[src/rtl/care_action_arbiter_pkg.sv]
// Shared constants, state encoding and round-robin helper for the care action arbiter.
package care_pkg;

    localparam int ACT_W = 2;
    localparam int N_ACT = 4;

    localparam logic [ACT_W-1:0] ACT_SALUD     = 2'd0;
    localparam logic [ACT_W-1:0] ACT_ENERGIA   = 2'd1;
    localparam logic [ACT_W-1:0] ACT_HAMBRE    = 2'd2;
    localparam logic [ACT_W-1:0] ACT_DIVERSION = 2'd3;

    typedef enum logic [1:0] {
        ST_IDLE     = 2'd0,
        ST_OFFER    = 2'd1,
        ST_COOLDOWN = 2'd2
    } state_t;

    // First set request bit searching upward from last+1, wrapping mod N_ACT.
    function automatic logic [ACT_W-1:0] rr_pick(input logic [N_ACT-1:0] req,
                                                 input logic [ACT_W-1:0] last);
        logic [ACT_W-1:0] idx;
        logic             found;
        rr_pick = '0;
        found   = 1'b0;
        for (int i = 1; i <= N_ACT; i++) begin
            idx = last + ACT_W'(i);
            if (!found && req[idx]) begin
                rr_pick = idx;
                found   = 1'b1;
            end
        end
    endfunction

endpackage

[src/rtl/care_action_arbiter_if.sv]
// Valid/ready action port between the care arbiter (master) and the pet FSM (slave).
interface care_action_arbiter_if;
    import care_pkg::*;

    // act_valid rises only with a stable act_code and stays high, code unchanged,
    // until the cycle in which act_ready is also high; that cycle is the transfer.
    logic             act_valid;
    logic             act_ready;
    logic [ACT_W-1:0] act_code;

    modport master (output act_valid, output act_code, input act_ready);
    modport slave  (input act_valid, input act_code, output act_ready);
endinterface

[src/rtl/care_action_arbiter_edge_latch.sv]
// Per-button rising-edge detector with a sticky pending bit and a dropped-press pulse.
module care_edge_latch (
    input  logic clk,
    input  logic reset,
    input  logic btn,
    input  logic clr,
    output logic pending,
    output logic drop
);

    logic prev_q, prev_d;
    logic pend_q, pend_d;
    logic rise;

    always_comb begin
        rise   = btn & ~prev_q;
        prev_d = btn;
        pend_d = pend_q;
        // A new press in the same cycle as the grant re-arms the request.
        if (clr)  pend_d = 1'b0;
        if (rise) pend_d = 1'b1;
    end

    always_ff @(posedge clk) begin
        if (reset) begin
            prev_q <= btn;
            pend_q <= 1'b0;
        end else begin
            prev_q <= prev_d;
            pend_q <= pend_d;
        end
    end

    assign pending = pend_q;
    assign drop    = rise & pend_q;

endmodule

[src/rtl/care_action_arbiter.sv]
// Round-robin arbiter of the four care buttons onto the pet FSM action port, with cooldown
// and a held-button test mode. Define CARE_ARB_DROP_CNT_EN to build the dropped-press counter.
module care_action_arbiter
    import care_pkg::*;
#(
    parameter int COOLDOWN  = 25,
    parameter int HOLD_TEST = 250
) (
    input  logic                         clk,
    input  logic                         reset,
    input  logic                         btn_salud,
    input  logic                         btn_energia,
    input  logic                         btn_hambre,
    input  logic                         btn_diversion,
    input  logic                         btn_test,
    care_action_arbiter_if.master        act,
    output logic [N_ACT-1:0]             pending,
    output logic                         busy,
    output logic                         test_mode,
    output logic [7:0]                   drop_cnt,
    output state_t                       state_dbg
);

    localparam int CD_W   = (COOLDOWN > 1) ? $clog2(COOLDOWN) : 1;
    localparam int HOLD_W = $clog2(HOLD_TEST + 1);
    localparam logic [HOLD_W-1:0] HOLD_MAX = HOLD_W'(HOLD_TEST);
    localparam logic [HOLD_W-1:0] HOLD_PRE = HOLD_W'(HOLD_TEST - 1);

    logic [N_ACT-1:0] btn_vec, clr_vec, drop_vec;

    state_t            state_q, state_d;
    logic              act_valid_q, act_valid_d;
    logic [ACT_W-1:0]  act_code_q, act_code_d;
    logic [ACT_W-1:0]  last_q, last_d;
    logic [CD_W-1:0]   cd_q, cd_d;
    logic [HOLD_W-1:0] hold_q, hold_d;
    logic              test_mode_q, test_mode_d;
    logic              hs;

    assign btn_vec = {btn_diversion, btn_hambre, btn_energia, btn_salud};
    assign hs      = act_valid_q & act.act_ready;

    for (genvar i = 0; i < N_ACT; i++) begin : g_latch
        assign clr_vec[i] = hs & (act_code_q == ACT_W'(i));
        care_edge_latch u_latch (
            .clk     (clk),
            .reset   (reset),
            .btn     (btn_vec[i]),
            .clr     (clr_vec[i]),
            .pending (pending[i]),
            .drop    (drop_vec[i])
        );
    end

    always_comb begin
        state_d     = state_q;
        act_valid_d = act_valid_q;
        act_code_d  = act_code_q;
        last_d      = last_q;
        cd_d        = cd_q;
        case (state_q)
            ST_IDLE: begin
                if (|pending) begin
                    act_code_d  = rr_pick(pending, last_q);
                    act_valid_d = 1'b1;
                    state_d     = ST_OFFER;
                end
            end
            ST_OFFER: begin
                if (hs) begin
                    act_valid_d = 1'b0;
                    last_d      = act_code_q;
                    if (COOLDOWN > 0 && !test_mode_q) begin
                        state_d = ST_COOLDOWN;
                        cd_d    = CD_W'(COOLDOWN - 1);
                    end else begin
                        state_d = ST_IDLE;
                    end
                end
            end
            ST_COOLDOWN: begin
                // Test mode cuts any running cooldown short.
                if (test_mode_q || cd_q == '0) state_d = ST_IDLE;
                else                           cd_d    = cd_q - CD_W'(1);
            end
            default: begin
                state_d     = ST_IDLE;
                act_valid_d = 1'b0;
            end
        endcase
    end

    always_comb begin
        hold_d      = hold_q;
        test_mode_d = test_mode_q;
        if (!btn_test) begin
            hold_d = '0;
        end else if (hold_q != HOLD_MAX) begin
            hold_d = hold_q + HOLD_W'(1);
            if (hold_q == HOLD_PRE) test_mode_d = ~test_mode_q;
        end
    end

    always_ff @(posedge clk) begin
        if (reset) begin
            state_q     <= ST_IDLE;
            act_valid_q <= 1'b0;
            act_code_q  <= '0;
            last_q      <= ACT_DIVERSION;
            cd_q        <= '0;
            hold_q      <= '0;
            test_mode_q <= 1'b0;
        end else begin
            state_q     <= state_d;
            act_valid_q <= act_valid_d;
            act_code_q  <= act_code_d;
            last_q      <= last_d;
            cd_q        <= cd_d;
            hold_q      <= hold_d;
            test_mode_q <= test_mode_d;
        end
    end

`ifdef CARE_ARB_DROP_CNT_EN
    logic [7:0] drop_cnt_q, drop_cnt_d;
    logic [8:0] drop_sum;

    always_comb begin
        drop_sum = {1'b0, drop_cnt_q} + 9'(drop_vec[0]) + 9'(drop_vec[1])
                 + 9'(drop_vec[2]) + 9'(drop_vec[3]);
        drop_cnt_d = (drop_sum > 9'd255) ? 8'hFF : drop_sum[7:0];
    end

    always_ff @(posedge clk) begin
        if (reset) drop_cnt_q <= '0;
        else       drop_cnt_q <= drop_cnt_d;
    end

    assign drop_cnt = drop_cnt_q;
`else
    logic unused_drop;
    assign unused_drop = ^drop_vec;
    assign drop_cnt    = '0;
`endif

    assign act.act_valid = act_valid_q;
    assign act.act_code  = act_code_q;
    assign busy          = (state_q != ST_IDLE);
    assign test_mode     = test_mode_q;
    assign state_dbg     = state_q;

endmodule

[src/flat_wrapper.sv]
// flat-port wrapper written by rule: the top's interface ports become plain ports
module care_action_arbiter_flat import care_pkg::*;
#(
    parameter int COOLDOWN  = 25,
    parameter int HOLD_TEST = 250
)
  (clk, reset, btn_salud, btn_energia, btn_hambre, btn_diversion, btn_test, pending, busy, test_mode, drop_cnt, state_dbg, act_act_valid, act_act_code, act_act_ready);
  care_action_arbiter_if act_i ();
  input  logic clk;
  input  logic reset;
  input  logic btn_salud;
  input  logic btn_energia;
  input  logic btn_hambre;
  input  logic btn_diversion;
  input  logic btn_test;
  output logic [N_ACT-1:0] pending;
  output logic busy;
  output logic test_mode;
  output logic [7:0] drop_cnt;
  output state_t state_dbg;
  output wire logic [$bits(act_i.act_valid)-1:0] act_act_valid;
  output wire logic [$bits(act_i.act_code)-1:0] act_act_code;
  input wire logic [$bits(act_i.act_ready)-1:0] act_act_ready;
  assign act_act_valid = act_i.act_valid;
  assign act_act_code = act_i.act_code;
  assign act_i.act_ready = act_act_ready;
  care_action_arbiter #(.COOLDOWN(COOLDOWN), .HOLD_TEST(HOLD_TEST)) u_core (.clk(clk), .reset(reset), .btn_salud(btn_salud), .btn_energia(btn_energia), .btn_hambre(btn_hambre), .btn_diversion(btn_diversion), .btn_test(btn_test), .act(act_i), .pending(pending), .busy(busy), .test_mode(test_mode), .drop_cnt(drop_cnt), .state_dbg(state_dbg));
endmodule
[config.mk]
export PLATFORM = ihp-sg13g2
export DESIGN_NAME = care_action_arbiter_flat
export DESIGN_NICKNAME = d
export VERILOG_FILES = /design/src/rtl/care_action_arbiter_pkg.sv /design/src/rtl/care_action_arbiter_if.sv /design/src/rtl/care_action_arbiter_edge_latch.sv /design/src/rtl/care_action_arbiter.sv /design/src/flat_wrapper.sv
export SDC_FILE = /design/constraint.sdc
export NUM_CORES = 1
export LEC_CHECK = 0
export ABC_AREA = 0
export BUFFER_PORTS_ARGS = -buffer_cell sg13g2_buf_2
export CAP_MARGIN = 20
export CORE_ASPECT_RATIO = 1.25
export CORE_UTILIZATION = 50
export DETAILED_ROUTE_END_ITERATION = 6
export GPL_TIMING_DRIVEN = 0
export HOLD_SLACK_MARGIN = 0.15
export MAX_ROUTING_LAYER = Metal4
export PLACE_DENSITY_LB_ADDON = 0.12
export SLEW_MARGIN = 0
export SYNTH_ARGS = -nofsm -noshare
export SYNTH_HDL_FRONTEND = slang
export SYNTH_SLANG_ARGS = --single-unit
[constraint.sdc]
create_clock -name clk -period 0.94 [get_ports clk]
set_clock_uncertainty 0.05 [all_clocks]
set_input_delay 0.047 -clock clk [delete_from_list [all_inputs] [get_ports clk]]
set_output_delay 0.047 -clock clk [all_outputs]
set_load 0.02 [all_outputs]
## Word level (Yosys, flattened, before mapping)

Cells that the tools add are included.

- Output and inout port bits: 19
- Input port bits: 8
- Register bits after elaboration: 29
- Word-level logic and storage cells: 117

- Bitwise logic cells: 16
- Equal/unequal tests: 12
- Order comparisons: 4
- Reductions and logical operators: 24
- Multiplexer cells: 41
- Add/sub/neg operators: 5

Operators with widths:

| cell | count |
|---|---|
| 1-bit 2-to-1 mux | 23 |
| 2-bit 2-to-1 mux | 8 |
| 5-bit 2-to-1 mux | 3 |
| 2-bit by 3-bit < comparator with 1-bit output, second input constant | 4 |
| 2-bit nonzero test | 6 |
| 5-bit one-hot mux with 2 select lines | 1 |
| 1-bit AND | 9 |
| 3-bit AND reduction | 3 |
| 8-bit by 1-bit adder with 8-bit output, second input constant | 1 |
| 1-bit binary-select mux with 2-bit select | 4 |
| 8-bit equality test, second input constant | 1 |
| 8-bit != test, second input constant | 1 |
| 1-bit inverter | 7 |
| 2-bit equality test, second input constant | 3 |
| 2-bit by 1-bit != test with 1-bit output, second input constant | 3 |
| 2-bit one-hot mux with 3 select lines | 1 |
| 5-bit logical NOT | 1 |
| 5-bit by 1-bit subtractor with 5-bit output, second input constant | 1 |
| 2-bit adder, second input constant | 2 |
| 2-bit by 1-bit equality test with 1-bit output, second input constant | 2 |
| 2-bit logical NOT | 2 |
| 2-bit != test, second input constant | 2 |
| 2-bit AND reduction | 2 |
| 4-bit AND reduction | 1 |
| other kinds (7) | 11 |

## Depth between registers and ports, before layout

Gate-level depths: netlist (run 1).

- Depth in word-level cells: 19
- Depth in mapped cells: 4

## Cells and area by module

Synthesis (run 1) repeated with hierarchy kept, for this count alone.

- Cells, all modules: 177
- Area total of the unflattened synthesis: 2,815.9 um^2

By module, submodules not included:

| module | cells an instance | area each (um^2) | sequential area each (um^2) | times used |
|---|---|---|---|---|
| care_action_arbiter | 145 | 2,177.2 | 1,028.8 | 1 |
| care_edge_latch | 8 | 159.7 | 98.0 | 4 |

## Worst setup path before layout (run 1)

OpenSTA, ideal clock, no wires.

- Path type: reg2reg
- Start point: register u_core.state_q[0], in the netlist u_core.state_dbg[0]
- End point: register u_core.cd_q[4]
- Path slack: -0.032 ns
- Buffers on the path: 0
- Data required time: 0.752 ns
- Cell stages (with the launch flop): 4
- Data arrival time: 0.783 ns
- Setup time: 0.138 ns
- Path through: dfrbpq_1 -> nand3_1 -> or3_2 -> a221oi_1

- Cells in the longest elaborated chain, start to end: 3

Ends and longest elaborated chain:

| item | RTL line | source |
|---|---|---|
| start: declaration | care_action_arbiter.sv:31 | `state_t state_q, state_d;` |
| start signal: assignment | care_action_arbiter.sv:114 | `state_q <= state_d;` |
| 2-bit equality test or 2-bit by 1-bit equality test with 1-bit output (tied branches) | care_action_arbiter.sv:61 | `case (state_q)` |
| 2-bit != test (no line) (tied with other cells) | - |  |
| 4-bit AND reduction (no line) | - |  |
| end signal: assignment | care_action_arbiter.sv:110 | `cd_q <= '0;` |
| end signal: assignment | care_action_arbiter.sv:118 | `cd_q <= cd_d;` |
| end: declaration | care_action_arbiter.sv:35 | `logic [CD_W-1:0] cd_q, cd_d;` |

Several ways; a longest one is shown, not always the timed one.
A chain may end at the register's enable or synchronous reset.

## Worst setup path in the final report (run 1)

- Start point: register u_core.state_q[1], in the netlist u_core.state_dbg[1]
- End point: register u_core.cd_q[3]

The elaborated chain is that of the path after synthesis.

==> results of run 1 <==
==> tightest hold or removal path: cells and delay by family <==
kind | cells | cell delay (ps)
and+or+nand+nor | 2 | 140
buffers and inverters | 1 | 80
AOI/OAI and AO/OA | 1 | 70
==> what timing repair did <==
item	in CTS	in global routing
gates resized for setup	9	7
setup buffers	8	9
hold endpoints to repair	26	4
gates cloned	0	0
endpoints found under the setup margin	6	14
pin swaps	5	11
==> area by class of cell <==
class,instances,area [um2]
fillers,257,1575
flip-flops and latches,29,1433
multi-input cells,106,1090
repair buffers,44,439.1
tie cells,37,268.5
clock buffers,13,159.7
plain buffers,13,94.35
inverters,12,67.13
clock inverters,3,16.33
==> path summary, 6_finish.rpt <==
| check | from | endpoint | slack, ps | depth (start not counted) |
|---|---|---|---|---|
| worst min register to register | u_core.hold_q[0] | u_core.hold_q[0] | 230 | 1 |
| worst min-delay path | act_act_ready | u_core.cd_q[4] | 110 | 4 |
| worst max-delay path | u_core.state_dbg[1] | u_core.cd_q[3] | 20 | 5 |
| worst max register to register | u_core.state_dbg[1] | u_core.cd_q[3] | 20 | 5 |
==> metrics by stage <==
step,TNS (ps),hold WS (ps)
finish,0,108.5
global route,-178.4,107.4
CTS,0,99.81
detailed placement,-611.6,96.48
global placement,-23.33,93.53
floorplan,0,29.23
==> cells by family after synthesis <==
family / count (synthesis) / synth area share
AO/OA/AOI/OAI: 33 / 0.1208
XOR/XNOR: 8 / 0.04345
buffers and inverters: 26 / 0.06314
flip-flops: 29 / 0.5316
multiplexers: 1 / 0.006789
other: 2 / 0.005431
AND/OR/NAND/NOR: 64 / 0.2288
==> layer usage <==
layer / up-vias / part of all wire / track usage
Metal5: - / 0 / -
Metal3: 28 / 0.37 / 0.08193
Metal1: 718 / - / -
Metal2: 560 / 0.60 / 0.1674
Metal4: 0 / 0.030 / 0
==> sequential cells by signal, summed over array words and instances, names as in the netlist <==
register and cells:
u_core.g_latch.u_latch.pending 4, u_core.last_q 2, u_core.g_latch.u_latch.prev_q 4, u_core.state_dbg 2
u_core.act.act_valid 1, u_core.cd_q 5, u_core.test_mode 1, u_core.hold_q 8
u_core.act.act_code 2
==> cells in the mapped netlist, types with 2 or more instances <==
cell	count
a21oi_1	12
a221oi_1	3
a22oi_1	4
buf_1	13
dfrbpq_1	29
inv_1	12
nand2_1	9
nand2b_1	5
nand3_1	8
nand3b_1	6
nor2_1	15
nor3_1	6
nor4_1	2
nor4_2	2
o21ai_1	14
or2_1	4
xnor2_1	3
xor2_1	5
==> power by group through the flow <==
stage | clock network (mW) | logic, mW | registers, mW
after floorplan | 0 | 0.145 | 1.79
after global placement | 0 | 0.217 | 1.79
after detailed placement | 0 | 0.225 | 1.79
after CTS | 0.753 | 0.248 | 1.77
after global routing | 0.805 | 0.292 | 1.78
final | 0.728 | 0.265 | 1.77
==> flow_summary.json, run 1 <==
{
  "min_period_ps": 920.8,
  "totalWireLength_um": 4856,
  "finalCritPeriodShare": 0.9795,
  "ys.flop_type": "dfrbpq_1",
  "yosysTopAreaCell": "dfrbpq_1",
  "layout_commonest_cell": "buf_1",
  "comb_power_share": 0.096,
  "antenna_found_initial": 0,
  "io_buffers": 18,
  "critPathCaptureType": "flip-flop",
  "cts_buffer_depth": 2,
  "vias": 1306,
  "start_util": 0.5196,
  "grt_pass1_vias": 1253,
  "cap_violations": 0,
  "outcome": "finished clean",
  "drv_fanout": 0,
  "drc_errors": 0,
  "cts.sinks": 29,
  "worstPathCellList": "buf_8 > nor2b_2 > a22oi_1 > or2_1 > a221oi_1",
  "dr_wl_metal3_um": 1801,
  "seq_power_share": 0.640,
  "die_x_um": 100.4,
  "cts_tree": "built",
  "tightest_slew_ps": 206.9,
  "required_ps": 960,
  "critPathMaxStageDelay_ps": 200,
  "worst_path_max_delay_cell": "dfrbpq_2",
  "postSynthRegisterBits": 29,
  "metal2_length_um": 2908,
  "wl_per_cell_um": 18.89,
  "path_delay_family": "simple AND/OR/NAND/NOR gates",
  "path_class": "reg2reg",
  "timing.fmax_mhz": 1086,
  "grt_pass1_wl_um": 7610,
  "hold_path_class": "in2reg",
  "numCtsBuffers": 9,
  "internal_power_mw": 2.248,
  "synthCells": 163,
  "hold_viol": 0,
  "synthTopCellsByArea": "dfrbpq_1, o21ai_1, nor2_1",
  "power.net_switching_mw": 0.5149,
  "vdd.ir_drop.worst_uv": 12510,
  "layout_common_cells": "buf_1, tiehi, dfrbpq_1",
  "switching_share": 0.1864,
  "finalNonFillerCells": 257,
  "fin_util": 0.6938,
  "drt-pass1-iter-count": 4,
  "rows": 21,
  "area_growth_syn_to_layout_pct": 33.54,
  "path_buf_inv": 1,
  "place_congestion": 0.5486,
  "tap_cells": 0,
  "dp_slack_ps": -180.0,
  "drt-initial-drc-count": 58,
  "setup_viol_count_final": 0,
  "core_mm2": 0.005144,
  "worst_slew_margin_rel": 0.9175,
  "setup_ws_ps": 19.22,
  "metal4WireLength_um": 146,
  "yosysUniqueCellTypes": 29,
  "clk_pin_slew_ps": 30,
  "p_leak_nw": 116.9,
  "powerDensity_mw_per_mm2": 774.2,
  "diodes": 0,
  "grt_use_total": 0.08302,
  "ys_seq_area_frac": 0.5316,
  "dp.cells": 219,
  "dp_hpwl_um": 3482,
  "crit_arrival_ps": 940,
  "rsz0062_at_grt": "yes",
  "io_pins": 27,
  "pwr-share-clk": 0.264,
  "yosysWarnings": 1,
  "synth_area_mm2": 0.002673,
  "overflow": 0,
  "die_h_um": 116.7,
  "finalPower_mw": 2.763,
  "synth.avg_cell_area_um2": 16.40,
  "h-tree-depth": 3,
  "synth_top_area_share": 0.5316,
  "start_kind": "flip-flop",
  "report.final.slew_viol_count": 0,
  "drive_above_1_share": 0.1829,
  "num-nets-final": 260,
  "postPlaceCellArea_mm2": 0.003115,
  "cts_hold_buf": 6,
  "postLayoutCellArea_mm2": 0.003569,
  "vias_per_cell": 5.082,
  "drtAntennaViolNets": 0,
  "clockRootBuffer": "buf_4",
  "grt_max_degree": 9,
  "path_max_fanout": 5,
  "clk_latency_ps": 220,
  "die-area_mm2": 0.01172
}
No activity file was read; power rests on OpenSTA's default activity.
==> run 2: changes to the inputs <==
--- a/config.mk
+++ b/config.mk
@@ -9,3 +9,2 @@
 export BUFFER_PORTS_ARGS = -buffer_cell sg13g2_buf_2
-export CAP_MARGIN = 20
 export CORE_ASPECT_RATIO = 1.25
@@ -17,2 +16,3 @@
 export PLACE_DENSITY_LB_ADDON = 0.12
+export REMOVE_ABC_BUFFERS = 1
 export SLEW_MARGIN = 0
==> constraint.sdc (replaced) <==
create_clock -name clk -period 0.94 [get_ports clk]
set_clock_uncertainty 0.05 [all_clocks]
set_input_delay 0.188 -clock clk [delete_from_list [all_inputs] [get_ports clk]]
set_output_delay 0.188 -clock clk [all_outputs]
set_load 0.02 [all_outputs]
==> run 2 against run 1 <==
Effect of this change: the flow now finishes with violations (setup timing); via count is 1.7% lower; first-iteration DRC count rose by 26%; wire length is essentially flat; count of clock-buffer cells in the layout decreased by 4; clock power is 7.7% lower; global-route usage shrank 0.21 points; worst hold slack gained 49 ps; register-to-register slack lost 40 ps; utilization shrank 3.2 points; critical path type unchanged; largest power group unchanged.
==> flow_summary.json, run 2 (synthesis results as in run 1) <==
{
  "metal4WireLength_um": 198,
  "path_class": "reg2reg",
  "grt_pass1_vias": 1247,
  "setup_viol_count_final": 1,
  "overflow": 0,
  "vdd.ir_drop.worst_uv": 17810,
  "path_max_fanout": 4,
  "top_layer": "Metal4",
  "diodes": 0,
  "dr_wl_metal3_um": 1751,
  "antenna_found_initial": 0,
  "core_mm2": 0.005144,
  "hold_path_class": "in2reg",
  "metal2_length_um": 2907,
  "min_to": "u_core.hold_q[4]",
  "start_kind": "flip-flop",
  "min_period_ps": 963.9,
  "drc_errors": 0,
  "outcome": "finished, violations left",
  "fin_util": 0.6621,
  "cts.sinks": 29,
  "die_h_um": 116.7,
  "die-area_mm2": 0.01172,
  "required_ps": 980,
  "dp_slack_ps": -167.7,
  "hold_viol": 0,
  "wl_per_cell_um": 20.41,
  "clockRootBuffer": "buf_4",
  "finalNonFillerCells": 238,
  "crit_arrival_ps": 1000,
  "start_util": 0.5196,
  "critPathCaptureType": "flip-flop",
  "tightest_slew_ps": 218.2,
  "top_register": "u_core.hold_q",
  "grt_max_degree": 9,
  "area_growth_syn_to_layout_pct": 27.43,
  "io_pins": 27,
  "powerDensity_mw_per_mm2": 792.9,
  "clk_latency_ps": 210,
  "dp_hpwl_um": 3335,
  "top_regs": "u_core.hold_q x8, u_core.cd_q x5",
  "place_congestion": 0.5492,
  "whs_ps": 157.7,
  "largest_reg_flops": 8,
  "layout_common_cells": "tiehi, dfrbpq_1, buf_2",
  "vias": 1284,
  "fin_tns_setup_ps": -23.89,
  "ff2ff_path_depth": 4,
  "r2r_end": "u_core.hold_q[7]",
  "numCtsBuffers": 9,
  "cts_tree": "built",
  "p_leak_nw": 124.3,
  "timing.fmax_mhz": 1037,
  "totalWireLength_um": 4857,
  "num-nets-final": 245,
  "rr_startpoint": "u_core.hold_q[2]",
  "drv_fanout": 0,
  "clk_pin_slew_ps": 40,
  "finalCritPeriodShare": 1.025,
  "h-tree-depth": 3,
  "rows": 21,
  "rsz0062_at_grt": "yes",
  "io_buffers": 18,
  "drt-pass1-iter-count": 4,
  "cts_buffer_depth": 2,
  "r2r_slack_ps": -20,
  "tap_cells": 0,
  "worst_slew_margin_rel": 0.9130,
  "die_x_um": 100.4,
  "min_from": "btn_test",
  "drt-initial-drc-count": 73,
  "setup_ws_ps": -23.89,
  "min_path_cells": 3,
  "drtAntennaViolNets": 0,
  "grt_pass1_wl_um": 7596,
  "layout_commonest_cell": "tiehi",
  "violations": "setup timing",
  "drive_above_1_share": 0.2059,
  "vias_per_cell": 5.395,
  "cap_violations": 0,
  "grt_use_total": 0.08092,
  "report.final.slew_viol_count": 0,
  "dp.cells": 206
}
run 2: timing repair:
action                                  in CTS  in global routing
hold endpoints to repair                     8                  0
setup buffers                                8                  9
pin swaps                                    6                  8
endpoints found under the setup margin       8                 12
resized for setup                           11                  9
hold buffers                                 4                  0
run 2: metrics by stage:
stage / power (mW) / area [um2]
2_1_floorplan: 1.916 / 2823
3_3_place_gp: 1.988 / 2987
3_5_place_dp: 1.997 / 3016
4_1_cts: 2.704 / 3339
5_1_grt: 2.796 / 3406
6_report: 2.700 / 3406
run 2: worst max path at each step:
stage                             start                to  slack (ps)  depth (start not counted)
detailed placement  u_core.state_dbg[1]    u_core.cd_q[1]        -170                          5
finish                 u_core.hold_q[2]  u_core.hold_q[7]         -20                          4
global route           u_core.hold_q[3]  u_core.hold_q[7]         -40                          4
global placement    u_core.state_dbg[1]    u_core.cd_q[1]         -80                          4
CTS                 u_core.state_dbg[1]              busy         -10                          3
floorplan           u_core.state_dbg[0]    u_core.cd_q[4]         -30                          3
run 2: cell type report:
class	count	area, um2
fillers	262	1738
flip-flops and latches	29	1435
multi-input cells	106	1096
repair buffers	42	391.9
tie cells	37	268.5
clock buffers	9	130.6
inverters	12	67.13
clock inverters	3	16.33
run 2: layer usage:
metal | vias up | track usage
Metal5 | - | -
Metal3 | 45 | 0.08258
Metal4 | 0 | 0.002397
Metal1 | 681 | -
Metal2 | 558 | 0.1574
run 2: worst max-delay path: stages, from the launching register on:
cell      delay (ps)
dfrbpq_2         200
and4_2           220
nand4_1          170
xor2_1           140
nor2_1            60
run 2: power breakdown:
| part | internal [mW] | switching (mW) |
|---|---|---|
| combinational | 0.111 | 0.147 |
| sequential | 1.72 | 0.0453 |
| clock | 0.359 | 0.313 |
| total | 2.19 | 0.505 |
==> run 3: changes to the inputs <==
- CORE_MARGIN: default -> 17
==> run 3 against run 2 <==
Effect of this change: the run now ends clean; setup slack gained 51 ps; clock power decreased by 3.7%; utilization rose by 0.46 points; power shrank 0.78%; die area shrank 1.8%; worst hold slack hardly changed; non-clock buffer count grew 3; sequential cell count unchanged; fmax grew 5.6%; combinational power is essentially flat; global-route usage decreased by 0.30 points; critical path type unchanged; largest power group unchanged; highest routed layer unchanged.
==> flow_summary.json, run 3 (synthesis results as in run 1) <==
{
  "io_buffers": 18,
  "critPathCaptureType": "flip-flop",
  "clk_latency_ps": 210,
  "start_kind": "flip-flop",
  "drt-initial-drc-count": 73,
  "tap_cells": 0,
  "rows": 21,
  "path_max_fanout": 8,
  "tightest_slew_ps": 212.5,
  "top_regs": "u_core.hold_q x8, u_core.cd_q x5",
  "required_ps": 980,
  "powerDensity_mw_per_mm2": 781.3,
  "clockRootBuffer": "buf_4",
  "timing.fmax_mhz": 1096,
  "top_register": "u_core.hold_q",
  "grt_max_degree": 9,
  "layout_common_cells": "tiehi, buf_2, dfrbpq_1",
  "crit_arrival_ps": 950,
  "layout_commonest_cell": "tiehi",
  "min_period_ps": 912.7,
  "h-tree-depth": 3,
  "drv_fanout": 0,
  "cap_violations": 0,
  "finalCritPeriodShare": 0.9709,
  "largest_reg_flops": 8,
  "regArea_mm2": 0.001435,
  "core_mm2": 0.005144,
  "multi_input_area_mm2": 0.001094,
  "wl_per_cell_um": 18.92,
  "antenna_found_initial": 0,
  "rsz0062_at_grt": "yes",
  "cts_buffer_depth": 2,
  "clk_pin_slew_ps": 40,
  "die-area_mm2": 0.01150,
  "num-nets-final": 248,
  "grt_pass1_vias": 1231,
  "cts.sinks": 29,
  "drt-pass1-iter-count": 4,
  "fillCellCount": 262,
  "totalWireLength_um": 4559,
  "p_leak_nw": 124.1,
  "vias_per_cell": 5.245,
  "ff2ff_path_depth": 6,
  "numCtsBuffers": 9,
  "start_util": 0.5196,
  "hold_viol": 0,
  "dp_hpwl_um": 3224,
  "fin_tns_setup_ps": 0,
  "worst_slew_margin_rel": 0.9152,
  "grt_use_total": 0.07790,
  "min_path_cells": 3,
  "die_h_um": 115.7,
  "finalNonFillerCells": 241,
  "hold_path_class": "in2reg",
  "vias": 1264,
  "postLayoutCellArea_mm2": 0.003429,
  "cts_tree": "built",
  "vdd.ir_drop.worst_uv": 9697,
  "place_congestion": 0.5496,
  "overflow": 0,
  "die_x_um": 99.39,
  "grt_pass1_wl_um": 7128,
  "setup_viol_count_final": 0,
  "dp.cells": 206,
  "io_pins": 27,
  "diodes": 0,
  "drive_above_1_share": 0.2116,
  "postPlaceCellArea_mm2": 0.003016,
  "drtAntennaViolNets": 0,
  "drc_errors": 0,
  "outcome": "finished clean",
  "path_class": "reg2reg",
  "area_growth_syn_to_layout_pct": 28.31,
  "report.final.slew_viol_count": 0
}
==> run 3: cell types whose count changed in the layout (fill, tap and decap cells not counted) <==
cell,previous run,this run
a21oi_1,11,12
a21oi_2,1,0
buf_1,18,19
buf_2,19,21
nor2_1,15,14
nor2_2,0,1
==> run 3: area by class of cell <==
type                            instances  share of cell area
Sequential cell                        29              0.4185
Clock inverter                          3            0.004762
Multi-Input combinational cell        106              0.3190
Inverter                               12             0.01958
Tie cell                               37             0.07831
Clock buffer                            9             0.03810
Timing Repair Buffer                   45              0.1217
==> run 3: worst max-delay path: stages, from the launching register on <==
cell and delay, ps:
dfrbpq_2 220, buf_1 90, nor2b_2 80, buf_2 100
a22oi_1 80, o21ai_1 100, a21oi_1 70
==> run 3: worst paths after layout <==
| kind | start | end | slack, ps |
|---|---|---|---|
| worst max-delay path | u_core.state_dbg[0] | u_core.cd_q[2] | 30 |
| worst min-delay path | btn_test | u_core.hold_q[3] | 160 |
| worst max register to register | u_core.state_dbg[0] | u_core.cd_q[2] | 30 |
| worst min register to register | u_core.g_latch[2].u_latch.prev_q | u_core.g_latch[2].u_latch.pending | 260 |
==> run 3: report_power, final <==
part	total (mW)	internal, mW	switching [mW]
Clock	0.647	0.358	0.288
Combinational	0.261	0.115	0.145
Sequential	1.77	1.73	0.0451
Total	2.68	2.20	0.479
==> run 3: per-stage QoR <==
stage | power [mW] | setup WS, ps | hold WS (ps) | utilization
2_1_floorplan | 1.916 | -31.96 | 170.2 | -
3_3_place_gp | 1.988 | -83.36 | 234.8 | 0.5806
3_5_place_dp | 1.997 | -182.4 | 238.1 | 0.5862
4_1_cts | 2.683 | -15.00 | 204.7 | 0.6459
5_1_grt | 2.783 | -19.52 | 162.6 | 0.6667
6_report | 2.679 | 27.33 | 158.0 | 0.6667
==> run 3: repair_timing <==
item	in CTS	in global routing
endpoints found under the hold margin	8	0
pin swaps	4	9
hold buffers	4	0
gates resized for setup	11	9
setup buffers	7	13
endpoints found under the setup margin	7	13
==> run 3: layer usage <==
metal / GRT usage / routed length, um / part of all wire / vias to the layer above
Metal1: - / - / - / 688
Metal5: - / 0 / 0 / -
Metal3: 0.08420 / 1662 / 0.36 / 42
Metal4: 0 / 151 / 0.033 / 0
Metal2: 0.1480 / 2744 / 0.60 / 534
